`src/rtl/gf_bitserial_mult_ctrl_pkg.sv`:
```
// gf_bitserial_mult_ctrl_pkg: shared width default, FSM encoding and reference polynomial
package gf_bitserial_mult_ctrl_pkg;
  localparam int M_DEF = 32;
  localparam logic [31:0] GF_POLY32 = 32'h0040_0007;
  typedef enum logic [1:0] {IDLE = 2'd0, RUN = 2'd1, DONE = 2'd2} state_e;
endpackage

```
`src/rtl/gf_bitserial_mult_ctrl_if.sv`:
```
// gf_bitserial_mult_ctrl_if: operand/result handshake bundle for the bit-serial multiplier
interface gf_bitserial_mult_ctrl_if
  import gf_bitserial_mult_ctrl_pkg::*;
#(
  parameter int M = M_DEF
);
  logic         in_valid;
  logic         in_ready;
  logic [M-1:0] a_in;
  logic [M-1:0] b_in;
  logic [M-1:0] g_in;
  logic         out_valid;
  logic         out_ready;
  logic [M-1:0] p_out;
  logic         busy;
  modport master (
    output in_valid, a_in, b_in, g_in, out_ready,
    input  in_ready, out_valid, p_out, busy
  );
  modport slave (
    input  in_valid, a_in, b_in, g_in, out_ready,
    output in_ready, out_valid, p_out, busy
  );
endinterface

```
`src/rtl/gf_bitserial_mult_ctrl_row_step.sv`:
```
// gf_row_step: one systolic row of a GF(2^M) multiply, shift-and-reduce with optional A add
module gf_row_step #(
  parameter int M = 32
) (
  input  logic [M-1:0] p_i,
  input  logic [M-1:0] a_i,
  input  logic [M-1:0] g_i,
  input  logic         b_i,
  output logic [M-1:0] p_o
);
  assign p_o = {p_i[M-2:0], 1'b0} ^ (b_i ? a_i : '0) ^ (p_i[M-1] ? g_i : '0);
endmodule

```
`src/rtl/gf_bitserial_mult_ctrl.sv`:
```
// gf_bitserial_mult_ctrl: bit-serial GF(2^M) multiplier, one row step per clock, B fed MSB-first
module gf_bitserial_mult_ctrl
  import gf_bitserial_mult_ctrl_pkg::*;
#(
  parameter int M = M_DEF
) (
  input logic clk,
  input logic rst_n,
  gf_bitserial_mult_ctrl_if.slave bus
);
  localparam int CW = $clog2(M);
  state_e        state_q, state_d;
  logic [M-1:0]  a_q, a_d, b_q, b_d, g_q, g_d, p_q, p_d, step_p;
  logic [CW-1:0] cnt_q, cnt_d;
  gf_row_step #(.M(M)) u_step (
    .p_i(p_q),
    .a_i(a_q),
    .g_i(g_q),
    .b_i(b_q[cnt_q]),
    .p_o(step_p)
  );
  always_ff @(posedge clk or negedge rst_n) begin
    if (!rst_n) begin
      state_q <= IDLE;
      a_q     <= '0;
      b_q     <= '0;
      g_q     <= '0;
      p_q     <= '0;
      cnt_q   <= '0;
    end else begin
      state_q <= state_d;
      a_q     <= a_d;
      b_q     <= b_d;
      g_q     <= g_d;
      p_q     <= p_d;
      cnt_q   <= cnt_d;
    end
  end
  always_comb begin
    state_d = state_q;
    a_d     = a_q;
    b_d     = b_q;
    g_d     = g_q;
    p_d     = p_q;
    cnt_d   = cnt_q;
    case (state_q)
      IDLE: if (bus.in_valid) begin
        a_d     = bus.a_in;
        b_d     = bus.b_in;
        g_d     = bus.g_in;
        p_d     = '0;
        cnt_d   = CW'(M - 1);
        state_d = RUN;
      end
      RUN: begin
        p_d     = step_p;
        cnt_d   = cnt_q == '0 ? cnt_q : cnt_q - 1'b1;
        state_d = cnt_q == '0 ? DONE : RUN;
      end
      DONE: state_d = bus.out_ready ? IDLE : DONE;
      default: state_d = IDLE;
    endcase
  end
  // p_out is gated so nothing but a finished product ever appears on the bus
  assign bus.in_ready  = state_q == IDLE;
  assign bus.out_valid = state_q == DONE;
  assign bus.p_out     = state_q == DONE ? p_q : '0;
  assign bus.busy      = state_q == RUN || state_q == DONE;
endmodule

```
`src/flat_wrapper.sv`:
```
// flat-port wrapper written by rule: the top's interface ports become plain ports
module gf_bitserial_mult_ctrl_flat import gf_bitserial_mult_ctrl_pkg::*;
#(
  parameter int M = M_DEF
)
  (clk, rst_n, bus_in_valid, bus_a_in, bus_b_in, bus_g_in, bus_out_ready, bus_in_ready, bus_out_valid, bus_p_out, bus_busy);
  gf_bitserial_mult_ctrl_if #(.M(M)) bus_i ();
  input logic clk;
  input logic rst_n;
  input wire logic [$bits(bus_i.in_valid)-1:0] bus_in_valid;
  input wire logic [$bits(bus_i.a_in)-1:0] bus_a_in;
  input wire logic [$bits(bus_i.b_in)-1:0] bus_b_in;
  input wire logic [$bits(bus_i.g_in)-1:0] bus_g_in;
  input wire logic [$bits(bus_i.out_ready)-1:0] bus_out_ready;
  output wire logic [$bits(bus_i.in_ready)-1:0] bus_in_ready;
  output wire logic [$bits(bus_i.out_valid)-1:0] bus_out_valid;
  output wire logic [$bits(bus_i.p_out)-1:0] bus_p_out;
  output wire logic [$bits(bus_i.busy)-1:0] bus_busy;
  assign bus_i.in_valid = bus_in_valid;
  assign bus_i.a_in = bus_a_in;
  assign bus_i.b_in = bus_b_in;
  assign bus_i.g_in = bus_g_in;
  assign bus_i.out_ready = bus_out_ready;
  assign bus_in_ready = bus_i.in_ready;
  assign bus_out_valid = bus_i.out_valid;
  assign bus_p_out = bus_i.p_out;
  assign bus_busy = bus_i.busy;
  gf_bitserial_mult_ctrl #(.M(M)) u_core (.clk(clk), .rst_n(rst_n), .bus(bus_i));
endmodule
```
`config.mk`:
```
export PLATFORM = ihp-sg13g2
export DESIGN_NAME = gf_bitserial_mult_ctrl_flat
export DESIGN_NICKNAME = d
export VERILOG_FILES = /design/src/rtl/gf_bitserial_mult_ctrl_pkg.sv /design/src/rtl/gf_bitserial_mult_ctrl_if.sv /design/src/rtl/gf_bitserial_mult_ctrl_row_step.sv /design/src/rtl/gf_bitserial_mult_ctrl.sv /design/src/flat_wrapper.sv
export SDC_FILE = /design/constraint.sdc
export NUM_CORES = 1
export LEC_CHECK = 0
export ABC_AREA = 1
export BUFFER_PORTS_ARGS = -buffer_cell sg13g2_buf_2
export CAP_MARGIN = 0
export CORE_ASPECT_RATIO = 1.25
export CORE_MARGIN = 18
export CORE_UTILIZATION = 42
export DETAILED_ROUTE_END_ITERATION = 16
export HOLD_SLACK_MARGIN = 0.06
export PLACE_DENSITY_LB_ADDON = 0.1
export RECOVER_POWER = 25
export REMOVE_ABC_BUFFERS = 1
export SLEW_MARGIN = 0
export SYNTH_ARGS = -nofsm -noshare
export SYNTH_HDL_FRONTEND = slang
export SYNTH_SLANG_ARGS = --single-unit
```
`constraint.sdc`:
```
create_clock -name clk -period 1.4 [get_ports clk]
set_input_delay 0.14 -clock clk [delete_from_list [all_inputs] [get_ports clk]]
set_output_delay 0.14 -clock clk [all_outputs]
set_load 0.05 [all_outputs]
```
# [Yosys cells after proc, flatten, opt, wreduce, memory -nomap -nowiden]
# Index checks and enable logic that the tools add are counted.
[word_totals] ff_bits=135 latch_bits=0 ram_bits=0 mem_bits_ro=0 in_bits=100 out_inout_bits=35 wordCells=35 n_memories=0
[op_classes] addsub=1 mul=0 n_div=0 magnitude_cmp=1 eq_ne=4 shift=0 n_mux=14 n_bitwise=2 n_reduce_logical=7
[ops] op="2-to-1 mux 32 bit" count=4
[ops] op="case mux 32 bit (2 select lines)" count=1
[ops] op="XOR 32 bit" count=2
[ops] op="2-to-1 mux 5 bit" count=2
[ops] op="case mux 5 bit (2 select lines)" count=1
[ops] op="< comparator 5 x 6 -> 1 bit (second input constant)" count=1
[ops] op="2-to-1 mux 2 bit" count=3
[ops] op="case mux 2 bit (3 select lines)" count=1
[ops] op="binary-select mux 1 bit (select 5 bit)" count=1
[ops] op="zero test 5 bit" count=1
[ops] op="subtractor 5 x 1 -> 5 bit (second input constant)" count=1
[ops] op="inequality test 2 bit (second input constant)" count=2
[ops] op="AND reduction 2 bit" count=2
[ops] op="AND reduction 3 bit" count=1
[ops] op="equality test 2 x 1 -> 1 bit (second input constant)" count=1
[ops] op="equality test 2 bit (second input constant)" count=1
[ops] op="zero test 2 bit" count=1
[ops] op="nonzero test 2 bit" count=1
[ops] op="logical OR 1 bit" count=1
[ops] op="2-to-1 mux 1 bit" count=1

# [Depth between registers and ports, before layout]
# Gate-level depths: netlist of the first run.
[depth] depth_word=6 mapped_depth=15 ltp_nobuf=12

# [Modules after synthesis]
# From an unflattened synthesis of the first run, not the netlist that was laid out.
[unflattened] cells_unflattened=798 area_unflattened_um2=13031.0
[modules_own_cells] mod="gf_bitserial_mult_ctrl" n_inst=1 cells_each=505 area_per_inst_um2=10561.6 seq_area_each_um2=6613.5
[modules_own_cells] mod="gf_row_step" n_inst=1 cells_each=293 area_per_inst_um2=2469.4 seq_area_each_um2=0.0

# [Least setup slack after synthesis of the first run]
# OpenSTA, ideal clock, no wires.
[synth_path] path_type="reg-to-output" startpoint="register u_core.state_q[1]" endpoint="output bus_p_out[10]" arrival_ns=1.273 t_required_ns=1.260 slack_ns=-0.013 path_stages_with_launch=6 n_path_buf=1 cell_sequence="dfrbpq_1 -> inv_1 -> nor2_1 -> inv_1 -> buf_1 -> nor2b_1"
[synth_via] elab_chain_cells=2
[synth_lines] item="start: declaration" line="gf_bitserial_mult_ctrl.sv:12" rtl="state_e state_q, state_d;"
[synth_lines] item="start signal: assignment" line="gf_bitserial_mult_ctrl.sv:31" rtl="state_q <= state_d;"
[synth_lines] item="equality test 2 bit"
[synth_lines] item="named net bus_out_valid" line="flat_wrapper.sv:16" rtl="output wire logic [$bits(bus_i.out_valid)-1:0] bus_out_valid;"
[synth_lines] item="2-to-1 mux 32 bit" line="gf_bitserial_mult_ctrl.sv:67" rtl="assign bus.p_out = state_q == DONE ? p_q : '0;"
[synth_lines] item="end: declaration" line="flat_wrapper.sv:17" rtl="output wire logic [$bits(bus_i.p_out)-1:0] bus_p_out;"
# The timed path passes the listed nets, and every way through them passes these cells.

# [Final worst setup path of the first run]
[layout_path] startpoint="register u_core.cnt_q[2]" endpoint="register u_core.p_q[1]"
[layout_via] elab_chain_cells=6
[layout_lines] item="start: declaration" line="gf_bitserial_mult_ctrl.sv:14" rtl="logic [CW-1:0] cnt_q, cnt_d;"
[layout_lines] item="start signal: assignment" line="gf_bitserial_mult_ctrl.sv:36" rtl="cnt_q <= cnt_d;"
[layout_lines] item="binary-select mux 1 bit (select 5 bit)" line="gf_bitserial_mult_ctrl.sv:19" rtl=".b_i(b_q[cnt_q]),"
[layout_lines] item="2-to-1 mux 1 bit (implied by the code)" line="gf_bitserial_mult_ctrl.sv:19"
[layout_lines] item="2-to-1 mux 32 bit" line="gf_bitserial_mult_ctrl_row_step.sv:11" rtl="assign p_o = {p_i[M-2:0], 1'b0} ^ (b_i ? a_i : '0) ^ (p_i[M-1] ? g_i : '0);"
[layout_lines] item="XOR 32 bit (2 in a row)" line="gf_bitserial_mult_ctrl_row_step.sv:11"
[layout_lines] item="case mux 32 bit (2 select lines)" line="gf_bitserial_mult_ctrl.sv:46" rtl="case (state_q)"
[layout_lines] item="end signal: assignment" line="gf_bitserial_mult_ctrl.sv:35" rtl="p_q <= p_d;"
[layout_lines] item="end: declaration" line="gf_bitserial_mult_ctrl.sv:13" rtl="logic [M-1:0] a_q, a_d, b_q, b_d, g_q, g_d, p_q, p_d, step_p;"
# No other way between the ends. The select of a mux whose other input is x is not followed.
# A chain may end at the register's enable or synchronous reset.

==> impl_summary.log, run 1 <==
[metrics] wire length on Metal2: approximately 16 mm
[metrics] latest clock arrival within the worst-skew pair: 0.37 ns
[metrics] Max IR drop VDD: just over 0.06 V
[metrics] complex-gate fraction of the synthesized area: between 2 and 3%
[metrics] CP Class: reg2reg
[metrics] Top Ports: around 140
[metrics] post-synthesis xor/xnor area fraction: around 3.5%
[metrics] Antenna Violating Nets Remaining: 0
[metrics] transition time of the tightest slew-check pin: about 0.25 ns
[metrics] commonest cells in the netlist: nand2_1, dfrbpq_1, nand3_1
[metrics] Net count, final: around 1200
[metrics] Metal3 Routed Length: ~12 mm
[metrics] Total GRT Usage: 8.491%
[metrics] maximum number of pins on one net before global-route repair: 17
[metrics] global placement routability congestion: 0.5217
[metrics] final critical delay including setup and external delays: around 1.4 ns
[metrics] vias in the first global route: around 6600
[metrics] most numerous cell in the Yosys netlist: nand2_1
[metrics] final global-route overflow total: 0
[metrics] average vias per placed instance: 5.547
[metrics] starting utilization of the core area: 42.76%
[metrics] Achievable Freq: ~700 MHz
[metrics] count of buffers from port buffering: around 130
[metrics] n_taps: 0
[metrics] floorplan die area: 0.04470 mm²
[metrics] clock skew after layout: ~0.0075 ns
[metrics] Post-Synthesis Cell Area: roughly 0.013 mm²
[metrics] Worst path slowest cell: dfrbpq_2
[metrics] number of hold violations in the final report: 0
[metrics] cell leakage power: roughly 900 nW
[metrics] synthesis-stage register bit count: 135
[metrics] classification of the worst-slack hold path: in2reg
[metrics] initial antenna violation count: 0
[metrics] post-synthesis simple-gate area fraction: about 23%
[metrics] pins over their fanout limit: 1
[metrics] die height: about 230 µm
[metrics] data arrival time of the critical path: approximately 1.7 ns
[metrics] aggregate negative setup slack: -0.02138 ns
[metrics] Buf/Inv on CP: 5
[metrics] cell family with most CP delay: simple AND/OR/NAND/NOR gates
[metrics] post-synthesis cell count: approximately 740
[metrics] number of H-tree levels: 5
[metrics] largest fanout on the critical path: 8
[metrics] portion of netlist area occupied by mux cells: a little over a tenth
[metrics] dominant synthesized flop cell: dfrbpq_1
[metrics] Final HPWL DP: 20.78 mm
[metrics] Reg clk slew, reported paths: 0.03 ns
[metrics] Site Rows: between 50 and 60
[metrics] final number of max-transition violations: 0
[metrics] n_diodes: 0
[metrics] Filler Cells Inserted: 1514
[metrics] top cells by area, synth: dfrbpq_1, mux2_1, nand2_1
[metrics] status: finished with violations
[metrics] clock tree from TritonCTS: done
[metrics] DR DRC count: 0
[metrics] worst hold margin: roughly 0.17 ns
[metrics] number of vias in the routed layout: roughly 6000
[metrics] cell taking the most area after synthesis: dfrbpq_1
[metrics] CTS max path bufs: 3
[metrics] cts bufs inserted: slightly below 50
[metrics] Iter 0 DRT Violations: approximately 250
[metrics] largest family of logic cells by synthesized area: simple AND/OR/NAND/NOR gates
[metrics] ratio of final minimum period to clock period: 100.9%
[metrics] core outline area: 0.03017 mm²
[metrics] per-cell routed wire length: approximately 25 µm
[metrics] Post-Synthesis Mean Instance Area: 17.36 µm²
[metrics] area share of the largest cell type after synthesis: 51.27%
[metrics] share of synthesized area occupied by flip-flops and latches: about half
[metrics] Pre-Repair DR Iteration Count: 4
[metrics] Distinct cells, synth: 26
[metrics] fraction of final layout cells with drive strength greater than 1: 26.58%
[metrics] final worst-path setup slack: -0.01263 ns
[metrics] required time at the worst-slack endpoint: approximately 1.7 ns
[metrics] Synth warnings: 1
[metrics] Metal4 wire len: 475 µm
[metrics] total of max-cap violations: 0
[metrics] final setup vio count: 3
[metrics] area grow syn2layout: 43.38%
[metrics] number of sinks handled by clock tree synthesis: 135
[metrics] horizontal die dimension: slightly below 200 µm
[metrics] Post-Route WL: between 20 and 30 mm
[metrics] unrepaired setup endpoints after global routing: true
[metrics] Critical Path, Cell by Cell: buf_8 > buf_8 > nand2_1 > nand3_1 > nand2_2 > nand2_2 > nand2_2 > nand2_2 > nand3_1 > buf_8 > buf_16 > buf_2 > nand4_1 > nand3_1 > nand2_1
[metrics] power density over cell area: between 1000 and 1500 mW/mm²
[metrics] delay of the slowest critical-path stage: around 0.2 ns
[metrics] headroom to the max-slew limit: between 90% and 100%
[metrics] wire length of the first global-routing pass: between 40 and 50 mm
[metrics] Critical Path Start Type: flip-flop
[metrics] violated checks: max-fanout violations, negative setup slack
[metrics] endpoint type of the worst setup path: flip-flop
[metrics] cell mode on critical path: nand2_2
[metrics] cell at the root of the clock tree: buf_8
-- cells by family after synthesis --
logic type	Yosys count
AND/OR/NAND/NOR	356
flip-flops	135
buffers and inverters	112
multiplexers	74
AO/OA/AOI/OAI	35
XOR/XNOR	31
-- worst paths after layout --
| check | cells after the start | endpoint | slack (ns) | from |
|---|---|---|---|---|
| min in group asynchronous | 2 | u_core.g_q[16] | 0.46 | rst_n |
| max in group asynchronous | 5 | u_core.b_q[30] | 0.24 | rst_n |
| min | 5 | u_core.cnt_q[4] | 0.17 | bus_in_valid |
| max reg2reg | 15 | u_core.p_q[1] | -0.01 | u_core.cnt_q[2] |
| max | 15 | u_core.p_q[1] | -0.01 | u_core.cnt_q[2] |
| min reg2reg | 2 | u_core.b_q[22] | 0.29 | u_core.b_q[22] |
-- per-layer routing --
| layer | part of all wire (%) | GRT usage [%] |
|---|---|---|
| Metal5 | 0 | 0 |
| Metal4 | 1.7 | 0 |
| Metal2 | 57 | 21.84 |
| Metal3 | 42 | 12.94 |
-- where the power goes --
group	switching [mW]	internal, mW	total, mW
Clock	1.40	3.40	4.80
Combinational	3.23	3.91	7.15
Sequential	0.883	7.94	8.82
Total	5.52	15.3	20.8
-- state kept, by name, summed over array words and instances (netlist names) --
register        flops
u_core.g_q         32
u_core.state_q      2
u_core.p_q         32
u_core.b_q         32
u_core.a_q         32
u_core.cnt_q        5
-- placed cells by master, fill, tap and decap left out, drive strengths merged --
master | Yosys | routed
nand2 | 172 | 172
nand4 | 33 | 33
buf | 47 | 305
nand3 | 81 | 81
a21oi | 28 | 28
mux2 | 74 | 74
dlygate4sd3 | 0 | 98
nor2b | 33 | 33
nor2 | 32 | 32
a22oi | 1 | 1
inv | 65 | 72
o21ai | 6 | 6
nand2b | 1 | 1
dfrbpq | 135 | 135
and2 | 1 | 1
xnor2 | 31 | 31
nor3 | 3 | 3
-- cell type report --
class	count	area [µm²]	share of cell area, %
flip-flops and latches	135	6615	35.77
multi-input cells	496	5260	28.44
repair buffers	354	4678	25.29
clock buffers	49	1504	8.133
inverters	65	399.2	2.158
clock inverters	7	38.10	0.2060
-- worst min-delay path, cell delays in order --
cell and delay, ns:
buf_2 0.07, o21ai_1 0.08, inv_1 0.06, and2_1 0.10, o21ai_1 0.05
-- metrics by stage --
| stage | setup WS [ns] | power [mW] | cell area, µm² | cells | util [%] |
|---|---|---|---|---|---|
| after global routing | -0.1476 | 21.92 | 18490 | 1106 | 61.31 |
| after global placement | -0.05723 | 14.63 | 14390 | 942 | 47.71 |
| after CTS | -0.02081 | 20.27 | 17960 | 1105 | 59.53 |
| after detailed placement | -0.1556 | 14.80 | 14410 | 944 | 47.76 |
| final | -0.01263 | 20.77 | 18490 | 1106 | 61.31 |
| after floorplan | -2.006 | 12.59 | 12130 | 696 | - |
-- repair_timing --
action | in CTS | in global routing
hold buffers | 98 | 0
setup buffers | 7 | 1
pin swaps | 7 | 22
resized for setup | 61 | 94
endpoints found under the setup margin | 51 | 64
endpoints found under the hold margin | 99 | 0
No activity file was read; power rests on OpenSTA's default activity.
==> run 2, diff against run 1 <==
==> constraint.sdc (replaced) <==
create_clock -name clk -period 1.4 [get_ports clk]
set_input_delay 0 -clock clk [delete_from_list [all_inputs] [get_ports clk]]
set_output_delay 0 -clock clk [all_outputs]
set_load 0.05 [all_outputs]
==> impl_summary.log, run 2 (same netlist as run 1, synthesis figures left out) <==
[metrics] status: finished with violations
[metrics] violated checks: max-fanout violations, negative setup slack
[metrics] Total GRT Usage: under 10%
[metrics] CP Class: reg2reg
[metrics] per-cell routed wire length: between 20 and 25 µm
[metrics] data arrival time of the critical path: between 1.5 and 2 ns
[metrics] headroom to the max-slew limit: between 90% and 100%
[metrics] largest fanout on the critical path: 8
[metrics] Post-Route WL: between 20 and 30 mm
[metrics] Antenna Violating Nets Remaining: 0
[metrics] Filler Cells Inserted: between 1500 and 2000
[metrics] number of H-tree levels: 5
[metrics] transition time of the tightest slew-check pin: between 0.2 and 0.25 ns
[metrics] DR DRC count: 0
[metrics] latest clock arrival within the worst-skew pair: approximately 0.38 ns
[metrics] number of cells traversed by the worst hold path: 4
[metrics] average vias per placed instance: 5.440
[metrics] clock tree from TritonCTS: done
[metrics] share of the core filled with cells in the final layout: between 50% and 60%
[metrics] final worst-path setup slack: -0.01347 ns
[metrics] Critical Path Start Type: flip-flop
[metrics] Achievable Freq: roughly 710 MHz
[metrics] fraction of final layout cells with drive strength greater than 1: around a quarter
[metrics] floorplan die area: around 0.045 mm²
[metrics] total of max-cap violations: 0
[metrics] initial antenna violation count: 0
[metrics] n_taps: 0
[metrics] horizontal die dimension: ~190 µm
[metrics] die height: ~230 µm
[metrics] worst setup slack for register-to-register paths: -0.01 ns
[metrics] count of buffers from port buffering: around 130
[metrics] cell at the root of the clock tree: buf_8
[metrics] core outline area: between 0.03 and 0.04 mm²
[metrics] Site Rows: a little over 50
[metrics] Iter 0 DRT Violations: around 300
[metrics] maximum number of pins on one net before global-route repair: 17
[metrics] vias in the first global route: ~6500
[metrics] Power, Total: 20.62 mW
[metrics] cell leakage power: about 900 nW
[metrics] worst reg-to-reg path cell count: 17
[metrics] unrepaired setup endpoints after global routing: true
[metrics] Metal3 Routed Length: ~12 mm
[metrics] wire length on Metal2: between 15 and 20 mm
[metrics] final setup vio count: 3
[metrics] cts bufs inserted: 49
[metrics] final critical delay including setup and external delays: around 1.4 ns
[metrics] number of vias in the routed layout: between 6000 and 7000
[metrics] final number of max-transition violations: 0
[metrics] clock skew after layout: approximately 0.019 ns
[metrics] number of sinks handled by clock tree synthesis: about 140
[metrics] power density over cell area: 1147 mW/mm²
[metrics] CTS max path bufs: 3
[metrics] FF/Latch Area: around 0.0066 mm²
[metrics] Metal4 wire len: roughly 420 µm
[metrics] Max IR drop VDD: roughly 0.035 V
[metrics] required time at the worst-slack endpoint: about 1.7 ns
[metrics] area grow syn2layout: 39.40%
[metrics] n_diodes: 0
[metrics] number of hold violations in the final report: 0
[metrics] most common library cell in the layout ignoring fill and taps: nand2_1
[metrics] Pre-Repair DR Iteration Count: 4
[metrics] endpoint type of the worst setup path: flip-flop
[metrics] global placement routability congestion: around 0.53
[metrics] Max Used Layer: Metal4
[metrics] ratio of final minimum period to clock period: 101.0%
[metrics] Final HPWL DP: just over 20 mm
[metrics] starting utilization of the core area: around 43%
[metrics] Multi-input gate area: a little over 0.005 mm²
[metrics] wire length of the first global-routing pass: ~43 mm
[metrics] Net count, final: between 1000 and 1500
[metrics] final global-route overflow total: 0
[metrics] commonest cells after routing, fill and taps aside: nand2_1, buf_2, dfrbpq_1
[metrics] Reg clk slew, reported paths: roughly 0.020 ns
[metrics] classification of the worst-slack hold path: in2reg
[metrics] pins over their fanout limit: 1
[metrics] Top Ports: around 140
[run 2: cell types whose count changed in the layout (fill, tap and decap cells not counted), moves of 3 or more]
cell | before | now
buf_1 | 74 | 71
nor2b_1 | 4 | 33
nor2b_2 | 29 | 0
buf_8 | 83 | 50
buf_2 | 119 | 150
dlygate4sd3_1 | 98 | 103
[run 2: report_power, final]
| group | internal [mW] | switching, mW |
|---|---|---|
| clock network | 3.40 | 1.40 |
| registers | 7.94 | 0.873 |
| logic | 3.80 | 3.20 |
[run 2: layer usage]
layer   vias up  track usage, %
Metal5        -               0
Metal4        0               0
Metal3       67           12.92
Metal2     2683           21.01
Metal1     3267               -
[run 2: worst paths after layout]
check | from | endpoint
worst max-delay path | u_core.cnt_q[2] | u_core.p_q[13]
worst min-delay path | bus_b_in[4] | u_core.b_q[4]
worst max register to register | u_core.cnt_q[2] | u_core.p_q[13]
worst min register to register | u_core.b_q[27] | u_core.b_q[27]
max in group asynchronous | rst_n | u_core.g_q[24]
min in group asynchronous | rst_n | u_core.a_q[12]
[run 2: what timing repair did]
item | 4_1_cts | 5_1_grt
setup buffers | 8 | 4
hold endpoints to repair | 101 | 0
pin swaps | 3 | 28
gates resized for setup | 24 | 34
hold buffers | 103 | 0
endpoints found under the setup margin | 49 | 38
[run 2: cell type report]
cell class / instances / area share [%]
clock inverters: 7 / 0.2119
inverters: 65 / 2.240
flip-flops and latches: 135 / 36.80
multi-input cells: 496 / 28.63
repair buffers: 354 / 23.75
clock buffers: 49 / 8.365
[run 2: per-stage QoR]
stage          worst slack, ns  cell area [µm²]  setup TNS, ns  hold slack (ns)  std cells
6_report              -0.01347            17980       -0.02414           0.1668       1106
2_1_floorplan           -2.006            12130        -230.47          0.08221        696
3_3_place_gp          -0.04068            14290        -0.1718           0.1502        936
3_5_place_dp           -0.1058            14290        -0.9287           0.1527        936
4_1_cts               -0.01004            17690       -0.02829           0.1384       1103
5_1_grt               -0.09672            17980         -2.173           0.1014       1106
[run 2: worst max-delay path, cell delays in order (launching register included)]
cell and delay (ns):
dfrbpq_2 0.20, buf_8 0.09, inv_8 0.04, buf_16 0.07, nand2_1 0.03, nand3_1 0.07
nand2_1 0.05, nand2_1 0.06, nand2_2 0.05, nand2_2 0.04, nand3_1 0.04, buf_4 0.11
buf_4 0.11, buf_2 0.10, nand3_1 0.07, nand2_1 0.05, nand3_1 0.08, nand2_1 0.05
